**src/rtl/btb_wrbuf_pkg.sv**
```systemverilog
// Occupancy classification for the BTB write buffer; derived purely from count.
package btb_wrbuf_pkg;
  typedef enum logic [1:0] {
    OCC_EMPTY   = 2'd0,
    OCC_PARTIAL = 2'd1,
    OCC_FULL    = 2'd2
  } occ_e;

  function automatic occ_e occ_of(input int unsigned count, input int unsigned entries);
    if (count == 0)            return OCC_EMPTY;
    else if (count == entries) return OCC_FULL;
    else                       return OCC_PARTIAL;
  endfunction
endpackage

```
**src/rtl/config_pkg.sv**
```systemverilog
// Configuration shared by the BTB and its write buffer: datapath width and the
// {class, target} record stored per table entry.
package config_pkg;
  localparam int XLEN = 32;

  typedef struct packed {
    logic [3:0]      iclass;
    logic [XLEN-1:0] target;
  } btb_upd_t;
endpackage

```
**src/rtl/btb_wrbuf_if.sv**
```systemverilog
// Pipeline-side bundle of the BTB write buffer: M-stage update, table write port
// and F-stage forwarding lookup. The slave modport is the buffer's view.
interface btb_wrbuf_if
  import config_pkg::*;
#(
  parameter int Depth = 10
);
  logic             StallW;
  logic             FlushW;
  logic             UpdValidM;
  logic [Depth-1:0] UpdIdxM;
  logic [3:0]       UpdClassM;
  logic [XLEN-1:0]  UpdTargetM;
  logic             BufFullM;
  logic             WrValid;
  logic [Depth-1:0] WrIdx;
  btb_upd_t         WrData;
  logic             WrReady;
  logic [Depth-1:0] LookupIdxF;
  logic             LookupHit;
  btb_upd_t         LookupData;

  modport slave (
    input  StallW, FlushW, UpdValidM, UpdIdxM, UpdClassM, UpdTargetM,
    input  WrReady, LookupIdxF,
    output BufFullM, WrValid, WrIdx, WrData, LookupHit, LookupData
  );

  modport master (
    output StallW, FlushW, UpdValidM, UpdIdxM, UpdClassM, UpdTargetM,
    output WrReady, LookupIdxF,
    input  BufFullM, WrValid, WrIdx, WrData, LookupHit, LookupData
  );
endinterface

```
**src/rtl/btb_wrbuf_cam.sv**
```systemverilog
// Index match across all buffer slots with youngest-entry priority; the youngest
// is the match furthest from head in queue order.
module btb_wrbuf_cam #(
  parameter  int Depth   = 10,
  parameter  int Entries = 4,
  localparam int PW      = $clog2(Entries)
) (
  input  logic [Entries-1:0]            valid_i,
  input  logic [Entries-1:0][Depth-1:0] idx_i,
  input  logic [Depth-1:0]              key_i,
  input  logic [PW-1:0]                 head_i,
  output logic                          hit_o,
  output logic [PW-1:0]                 sel_o
);
  logic [Entries-1:0] match;
  logic [PW-1:0]      pos;

  generate
    for (genvar gi = 0; gi < Entries; gi++) begin : g_match
      assign match[gi] = valid_i[gi] && (idx_i[gi] == key_i);
    end
  endgenerate

  always_comb begin
    hit_o = |match;
    sel_o = '0;
    pos   = '0;
    // Walk oldest to youngest so the last match seen wins.
    for (int off = 0; off < Entries; off++) begin
      pos = head_i + PW'(off);
      if (match[pos]) sel_o = pos;
    end
  end
endmodule

```
**src/rtl/btb_wrbuf.sv**
```systemverilog
// Coalescing FIFO between BTB mispredict updates and the single table write port,
// with combinational forwarding of buffered entries to the fetch-stage lookup.
module btb_wrbuf
  import config_pkg::*;
  import btb_wrbuf_pkg::*;
#(
  parameter int Depth   = 10,
  parameter int Entries = 4
) (
  input  logic       clk,
  input  logic       reset,
  btb_wrbuf_if.slave bus
);
  localparam int PW = $clog2(Entries);
  localparam int CW = PW + 1;

  logic [Entries-1:0]            valid_q, valid_d;
  logic [Entries-1:0][Depth-1:0] idx_q, idx_d;
  btb_upd_t [Entries-1:0]        data_q, data_d;
  logic [PW-1:0]                 head_q, head_d, tail_q, tail_d;
  logic [CW-1:0]                 count_q, count_d;

  occ_e               occ;
  logic               wr_valid, deq, buf_full, enq, append;
  logic [Entries-1:0] leave_mask;
  logic               coal_hit, lk_hit;
  logic [PW-1:0]      coal_sel, lk_sel;
  btb_upd_t           upd;

  assign occ        = occ_of(32'(count_q), 32'(Entries));
  assign wr_valid   = (occ != OCC_EMPTY);
  assign deq        = wr_valid & bus.WrReady;
  assign buf_full   = (occ == OCC_FULL) & ~deq;
  assign enq        = bus.UpdValidM & ~bus.StallW & ~bus.FlushW & ~buf_full;
  assign upd        = '{iclass: bus.UpdClassM, target: bus.UpdTargetM};
  // The departing head cannot absorb a coalesce; the update must re-append.
  assign leave_mask = deq ? (Entries'(1) << head_q) : '0;
  assign append     = enq & ~coal_hit;

  btb_wrbuf_cam #(.Depth(Depth), .Entries(Entries)) u_cam_coal (
    .valid_i (valid_q & ~leave_mask),
    .idx_i   (idx_q),
    .key_i   (bus.UpdIdxM),
    .head_i  (head_q),
    .hit_o   (coal_hit),
    .sel_o   (coal_sel)
  );

  btb_wrbuf_cam #(.Depth(Depth), .Entries(Entries)) u_cam_lookup (
    .valid_i (valid_q),
    .idx_i   (idx_q),
    .key_i   (bus.LookupIdxF),
    .head_i  (head_q),
    .hit_o   (lk_hit),
    .sel_o   (lk_sel)
  );

  always_comb begin
    valid_d = valid_q;
    idx_d   = idx_q;
    data_d  = data_q;
    head_d  = head_q;
    tail_d  = tail_q;
    count_d = count_q;
    if (deq) begin
      valid_d[head_q] = 1'b0;
      head_d          = head_q + PW'(1);
    end
    if (enq && coal_hit) begin
      data_d[coal_sel] = upd;
    end
    // Applied after the dequeue so a full-buffer append into the freed slot wins.
    if (append) begin
      valid_d[tail_q] = 1'b1;
      idx_d[tail_q]   = bus.UpdIdxM;
      data_d[tail_q]  = upd;
      tail_d          = tail_q + PW'(1);
    end
    case ({append, deq})
      2'b10:   count_d = count_q + CW'(1);
      2'b01:   count_d = count_q - CW'(1);
      default: count_d = count_q;
    endcase
  end

  always_ff @(posedge clk or negedge reset) begin
    if (!reset) begin
      valid_q <= '0;
      idx_q   <= '0;
      data_q  <= '0;
      head_q  <= '0;
      tail_q  <= '0;
      count_q <= '0;
    end else begin
      valid_q <= valid_d;
      idx_q   <= idx_d;
      data_q  <= data_d;
      head_q  <= head_d;
      tail_q  <= tail_d;
      count_q <= count_d;
    end
  end

  assign bus.BufFullM   = buf_full;
  assign bus.WrValid    = wr_valid;
  assign bus.WrIdx      = wr_valid ? idx_q[head_q] : '0;
  assign bus.WrData     = wr_valid ? data_q[head_q] : '0;
  assign bus.LookupHit  = lk_hit;
  assign bus.LookupData = lk_hit ? data_q[lk_sel] : '0;
endmodule

```
**src/flat_wrapper.sv**
```systemverilog
// flat-port wrapper written by rule: the top's interface ports become plain ports
module btb_wrbuf_flat import config_pkg::*; import btb_wrbuf_pkg::*;
#(
  parameter int Depth   = 10,
  parameter int Entries = 4
)
  (clk, reset, bus_StallW, bus_FlushW, bus_UpdValidM, bus_UpdIdxM, bus_UpdClassM, bus_UpdTargetM, bus_WrReady, bus_LookupIdxF, bus_BufFullM, bus_WrValid, bus_WrIdx, bus_WrData, bus_LookupHit, bus_LookupData);
  btb_wrbuf_if #(.Depth(Depth)) bus_i ();
  input  logic clk;
  input  logic reset;
  input wire logic [$bits(bus_i.StallW)-1:0] bus_StallW;
  input wire logic [$bits(bus_i.FlushW)-1:0] bus_FlushW;
  input wire logic [$bits(bus_i.UpdValidM)-1:0] bus_UpdValidM;
  input wire logic [$bits(bus_i.UpdIdxM)-1:0] bus_UpdIdxM;
  input wire logic [$bits(bus_i.UpdClassM)-1:0] bus_UpdClassM;
  input wire logic [$bits(bus_i.UpdTargetM)-1:0] bus_UpdTargetM;
  input wire logic [$bits(bus_i.WrReady)-1:0] bus_WrReady;
  input wire logic [$bits(bus_i.LookupIdxF)-1:0] bus_LookupIdxF;
  output wire logic [$bits(bus_i.BufFullM)-1:0] bus_BufFullM;
  output wire logic [$bits(bus_i.WrValid)-1:0] bus_WrValid;
  output wire logic [$bits(bus_i.WrIdx)-1:0] bus_WrIdx;
  output wire logic [$bits(bus_i.WrData)-1:0] bus_WrData;
  output wire logic [$bits(bus_i.LookupHit)-1:0] bus_LookupHit;
  output wire logic [$bits(bus_i.LookupData)-1:0] bus_LookupData;
  assign bus_i.StallW = bus_StallW;
  assign bus_i.FlushW = bus_FlushW;
  assign bus_i.UpdValidM = bus_UpdValidM;
  assign bus_i.UpdIdxM = bus_UpdIdxM;
  assign bus_i.UpdClassM = bus_UpdClassM;
  assign bus_i.UpdTargetM = bus_UpdTargetM;
  assign bus_i.WrReady = bus_WrReady;
  assign bus_i.LookupIdxF = bus_LookupIdxF;
  assign bus_BufFullM = bus_i.BufFullM;
  assign bus_WrValid = bus_i.WrValid;
  assign bus_WrIdx = bus_i.WrIdx;
  assign bus_WrData = bus_i.WrData;
  assign bus_LookupHit = bus_i.LookupHit;
  assign bus_LookupData = bus_i.LookupData;
  btb_wrbuf #(.Depth(Depth), .Entries(Entries)) u_core (.clk(clk), .reset(reset), .bus(bus_i));
endmodule
```
**config.mk**
```make
export PLATFORM = ihp-sg13g2
export DESIGN_NAME = btb_wrbuf_flat
export DESIGN_NICKNAME = d
export VERILOG_FILES = /design/src/rtl/btb_wrbuf_pkg.sv /design/src/rtl/config_pkg.sv /design/src/rtl/btb_wrbuf_if.sv /design/src/rtl/btb_wrbuf_cam.sv /design/src/rtl/btb_wrbuf.sv /design/src/flat_wrapper.sv
export SDC_FILE = /design/constraint.sdc
export NUM_CORES = 1
export LEC_CHECK = 0
export BUFFER_PORTS_ARGS = -buffer_cell sg13g2_buf_2
export CAP_MARGIN = 20
export CORE_UTILIZATION = 45
export DETAILED_ROUTE_END_ITERATION = 8
export GPL_TIMING_DRIVEN = 0
export PLACE_DENSITY = 0.66
export SETUP_SLACK_MARGIN = 0.3
export SLEW_MARGIN = 5
export SYNTH_ARGS = -nofsm -noshare
export SYNTH_HDL_FRONTEND = slang
export SYNTH_SLANG_ARGS = --single-unit
```
**constraint.sdc**
```tcl
create_clock -name clk -period 2.7 [get_ports clk]
set_clock_uncertainty 0.15 [all_clocks]
set_input_delay 0.54 -clock clk [delete_from_list [all_inputs] [get_ports clk]]
set_output_delay 0.54 -clock clk [all_outputs]
set_load 0.005 [all_outputs]
```
# ---- Word-level counts from Yosys, hierarchy flattened
# Cells that the tools add are included.
dict set report classes {
  n_addsub 6
  n_lt_le_gt_ge 10
  n_eq_ne 12
  n_shift 1
  mux 54
  n_bitwise 16
  reduce_logical 17
}
# op n
set ops {}
lappend ops {{$bwmux W144} 2}
lappend ops {{$mux W144} 2}
lappend ops {{$mux W36} 6}
lappend ops {{$bmux W36 S2} 2}
lappend ops {{$demux W36 S2} 2}
lappend ops {{$eq A10 B10 Y1} 8}
lappend ops {{$bwmux W40} 1}
lappend ops {{$mux W10} 3}
lappend ops {{$lt A2 B3 Y1 const B} 7}
lappend ops {{$bmux W10 S2} 1}
lappend ops {{$demux W10 S2} 1}
lappend ops {{$mux W2} 10}
lappend ops {{$bmux W1 S2} 8}
lappend ops {{$logic_and A1 B1 Y1} 12}
lappend ops {{$mux W4} 3}
lappend ops {{$mux W1} 10}
lappend ops {{$and A4 B4 Y4} 2}
lappend ops {{$not A4 Y4} 2}
lappend ops {{$reduce_or A4 Y1} 2}
lappend ops {{$and A1 B1 Y1} 6}
lappend ops {{$ge A2 B1 Y1 const B} 3}
lappend ops {{$pmux W3 S2} 1}
lappend ops {{$not A1 Y1} 5}
lappend ops {{$add A2 B1 Y2 const B} 2}
lappend ops {{11 further kinds} 15}
dict set report totals {
  register_bits 195
  input_bits 62
  output_inout_bits 85
  wordCells 132
}

# ---- Longest topological paths before layout
dict set report logic_depth {
  word_depth 23
  depth_mapped 12
  mapped_depth_nobuf 8
}

# ---- Hierarchy
# From an unflattened synthesis, not the netlist that was laid out.
dict set report unflattened {
  cells_unflattened 820
  area_unflattened_um2 20174.0
}
# mod instances cells_each area_per_inst_um2 seq_area_each_um2
set by_module_without_submodules {}
lappend by_module_without_submodules {btb_wrbuf 1 678 18318.0 9552.8}
lappend by_module_without_submodules {{btb_wrbuf_cam at u_core.u_cam_coal} 1 72 936.2 0.0}
lappend by_module_without_submodules {{btb_wrbuf_cam at u_core.u_cam_lookup} 1 70 919.9 0.0}

# ---- Least setup slack after synthesis
# Ideal clock, no wire load.
dict set report synth_timing {
  path_type {in2out}
  startpoint {input bus_LookupIdxF[9]}
  endpoint {output bus_LookupData[10]}
  arrival_ps 1724
  t_required_ps 2010
  path_slack_ps 286
  cell_stages 10
  n_path_buf 2
  cell_sequence {xor2_1 > nor4_1 > and3_1 > a22oi_1 > a21oi_1 > buf_2 > buf_1 > mux2_1 > nand2_1 > o21ai_1}
}
dict set report synth_between {
  elab_chain_len 11
  word_cells_on_any_way 24
  classes_between {eq/ne (4); mux (15); reduce/logical (5)}
}
# element line
set synth_lines {}
lappend synth_lines {{start, declared} flat_wrapper.sv:18} ;# input wire logic [$bits(bus_i.LookupIdxF)-1:0] bus_LookupIdxF;
lappend synth_lines {{$eq A10 B10 Y1} btb_wrbuf_cam.sv:20} ;# assign match[gi] = valid_i[gi] && (idx_i[gi] == key_i);
lappend synth_lines {{$logic_and A1 B1 Y1} btb_wrbuf_cam.sv:20}
lappend synth_lines {{$bmux W1 S2} btb_wrbuf_cam.sv:31} ;# if (match[pos]) sel_o = pos;
lappend synth_lines {{$mux W1 (implied by the code)} btb_wrbuf_cam.sv:31}
lappend synth_lines {{$mux W2 (4 in series)} btb_wrbuf_cam.sv:31}
lappend synth_lines {{$bmux W36 S2} btb_wrbuf.sv:109} ;# assign bus.LookupData = lk_hit ? data_q[lk_sel] : '0;
lappend synth_lines {{$mux W36 (implied by the code)} btb_wrbuf.sv:109}
lappend synth_lines {{$mux W36 *} btb_wrbuf.sv:109}
lappend synth_lines {{end, declared} flat_wrapper.sv:24} ;# output wire logic [$bits(bus_i.LookupData)-1:0] bus_LookupData;
# Every way passes the cells marked *; elsewhere a longest branch is shown, timed or not. The select of a mux whose other input is x is not followed.

# ---- Final worst setup path
dict set report layout_timing {
  startpoint {input bus_LookupIdxF[0]}
  endpoint {output bus_LookupData[18]}
}
# The elaborated chain is that of the path after synthesis.

==> metrics.txt <==
outcome complete, but fails checks; failing checks fanout limit, setup timing; Max Freq 356 MHz; row count 56; total global routing overflow 0; final cell count without fillers 1265; Final HPWL DP 35100 microns; die width 250 microns; largest net degree at the start of global routing 17; most frequent cell after synthesis mux2_1; top_reg_cell synth dfrbpq_1; CTS buffer count 49; Clock Pin Slew Worst Setup and Hold Paths 0.03 ns; clock power share 19.4%; GPL Wtd Cong 0.482; wirelength, routed 47100 microns; global-route wire length before repair 69800 microns; Crit Path Max Fanout 8; Crit Path Category primary input to primary output; vias in the first global route 9065; syn_nets 995; NetSw 3.40 mW; Core ar. 45300 sq um; Root Buffer buf_8; Yosys warning total 1; Metal2 Routed Length 24100 microns; worst hold path type flip-flop to flip-flop; FF+latch area 9590 sq um; area grow syn2layout 26.1%; max-fanout violation count 1; DRT Pass-1 Iters 4; Synth Register Bits 195; Combinational Power Share 33.0%; flop-to-flop setup slack 0.43 ns; IO Count 147; footprint of the multi-input gates 10100 sq um; H-tree Lvls 5; # fillers 2280; synth cell count leaders mux2_1 (222), dfrbpq_1 (195), and2_1 (50), nand2_1 (49), mux4_1 (46); GRT Total Usage 9.90%; initial antenna violation count 0; Metal3 Wirelength 21900 microns; part of the power in registers 47.6%; Final Hold Vio Count 0; Placed Cells 1157; Static Leakage 1440 nW; Final Max Slew Viols 0; fin crit share 104%; post-route ant nets 0; internal power 10.4 mW; share of cells above drive strength 1 29.6%; first-iteration detailed-routing DRC count 493; Worst Setup End Kind primary output; Peak VDD IR 0.00493 V; Critical Path Source Type primary input; nets@finish 1326; Final Setup Violations 35; post-synth top area cell dfrbpq_1; cells after synthesis 933; CTS max path bufs 3; synthesized area per cell 22.2 sq um; IO Port Bufs 135; CTS tree done; synth unique cells 34; post-synthesis sequential area ratio 46.1%; Total Die Area 62300 sq um; DRC violations left 0; top area cells in the synthesized netlist dfrbpq_1 (46%), mux2_1 (19%), mux4_1 (8.5%); Routed WL per cell 37.2 microns; Die H 250 microns; worst path required time 2.01 ns; fin worst setup slack -0.111 ns; power per cell area 530 nW/um^2; max cap viols 0; max_slew headroom 85.8%; Synth Cell Area 20700 sq um; CTS Sinks 195; utilization after layout 57.6%; Clock Latency Late Sink 0.38 ns; sw frac 24.5%; number of hold buffers added after CTS 0; Metal4 routed WL 1040 microns; max layer used Metal4; Tightest Pin Transition 0.356 ns; antenna cell count 0; fin crit period 2.81 ns; vias per inst 6.66; # Taps 0; Synth top area share 46.1%; vias 8424; CP arrival 2.12 ns; RSZ-0062 raised after global routing true; Initial Util 45.7%
state kept, by name, summed over array words and instances, names as in the netlist:
register        cells
u_core.count_q      3
u_core.data_q     144
u_core.head_q       2
u_core.idx_q       40
u_core.tail_q       2
u_core.valid_q      4
cells by family (layout without fill, tap and decap cells):
| kind of cell | count (synthesis) | count (layout) | share of synthesized area [%] |
|---|---|---|---|
| AO/OA/AOI/OAI | 93 | 93 | 4.23 |
| XOR/XNOR | 84 | 84 | 5.89 |
| buffers and inverters | 81 | 413 | 6.28 |
| flip-flops | 195 | 195 | 46.1 |
| multiplexers | 268 | 268 | 27.9 |
| AND/OR/NAND/NOR | 212 | 212 | 9.56 |
what timing repair did:
item | 4_1_cts | 5_1_grt
pin swaps | 49 | 47
setup buffers | 21 | 35
setup endpoints to repair | 191 | 180
resized for setup | 203 | 62
layout by cell type (no fill, tap or decap), types with 3 or more instances in the layout:
| master | n |
|---|---|
| and2_1 | 50 |
| a22oi_1 | 5 |
| a21oi_2 | 16 |
| xor2_1 | 45 |
| nor4_2 | 9 |
| nand2_2 | 4 |
| nor2_1 | 11 |
| nor4_1 | 5 |
| buf_8 | 92 |
| nand2_1 | 45 |
| a21oi_1 | 24 |
| mux2_1 | 222 |
| dfrbpq_1 | 175 |
| nor2b_1 | 29 |
| nor3_1 | 3 |
| buf_2 | 158 |
| buf_4 | 14 |
| or4_1 | 4 |
| buf_1 | 93 |
| nor3_2 | 7 |
| nor2b_2 | 9 |
| buf_16 | 42 |
| nand4_1 | 9 |
| mux4_1 | 46 |
| dfrbpq_2 | 20 |
| and3_1 | 5 |
| o21ai_1 | 45 |
| inv_1 | 13 |
| xnor2_1 | 39 |
| nand3_1 | 12 |
per-stage QoR:
step	setup TNS, ns	hold WS (ns)	cell area (sq um)	power (mW)	setup slack, ns
floorplan	0	0.141	20700	9.37	0.286
global placement	-135.61	0.157	21900	10.7	-0.774
detailed placement	-65.35	0.160	22600	10.8	-0.856
CTS	-0.980	0.173	25500	13.7	-0.0655
global route	-6.17	0.171	26100	14.4	-0.223
finish	-1.79	0.172	26100	13.8	-0.111
per-layer routing:
layer | vias up | track usage (%)
Metal5 | - | 0
Metal4 | 0 | 0.203
Metal3 | 151 | 16.6
Metal2 | 4047 | 23.4
Metal1 | 4226 | -
critical path, stage by stage:
cell	delay (ns)
buf_16	0.06
xor2_1	0.12
nor4_2	0.18
and3_1	0.17
a22oi_1	0.07
a21oi_1	0.11
buf_2	0.13
buf_8	0.11
buf_4	0.11
buf_8	0.10
mux2_1	0.17
nand2_1	0.06
o21ai_1	0.09
buf_2	0.11
cell type report:
type | instances | share of cell area [%]
Multi-Input combinational cell | 657 | 38.5
Sequential cell | 195 | 36.7
Timing Repair Buffer | 280 | 12.9
Buffer | 70 | 5.83
Clock buffer | 49 | 5.76
Inverter | 11 | 0.236
Clock inverter | 3 | 0.0625
worst paths after layout:
kind	start	to	depth (start not counted)
min reg2reg	u_core.valid_q[1]$_DFF_PN0_	u_core.valid_q[1]$_DFF_PN0_	1
min	u_core.valid_q[1]$_DFF_PN0_	u_core.valid_q[1]$_DFF_PN0_	1
min in group asynchronous	reset	u_core.data_q[9]$_DFF_PN0_	2
max reg2reg	u_core.idx_q[6]$_DFFE_PN0P_	u_core.data_q[56]$_DFF_PN0_	17
max	bus_LookupIdxF[0]	bus_LookupData[18]	14
max in group asynchronous	reset	u_core.idx_q[20]$_DFFE_PN0P_	5
power by group through the flow:
| stage | logic (mW) | clock network [mW] | registers, mW |
|---|---|---|---|
| finish | 4.56 | 2.68 | 6.59 |
| global route | 4.90 | 2.82 | 6.71 |
| CTS | 4.39 | 2.69 | 6.58 |
| detailed placement | 4.18 | 0 | 6.60 |
| global placement | 4.07 | 0 | 6.60 |
| floorplan | 3.02 | 0 | 6.35 |
Power figures use the tool's default switching activity.
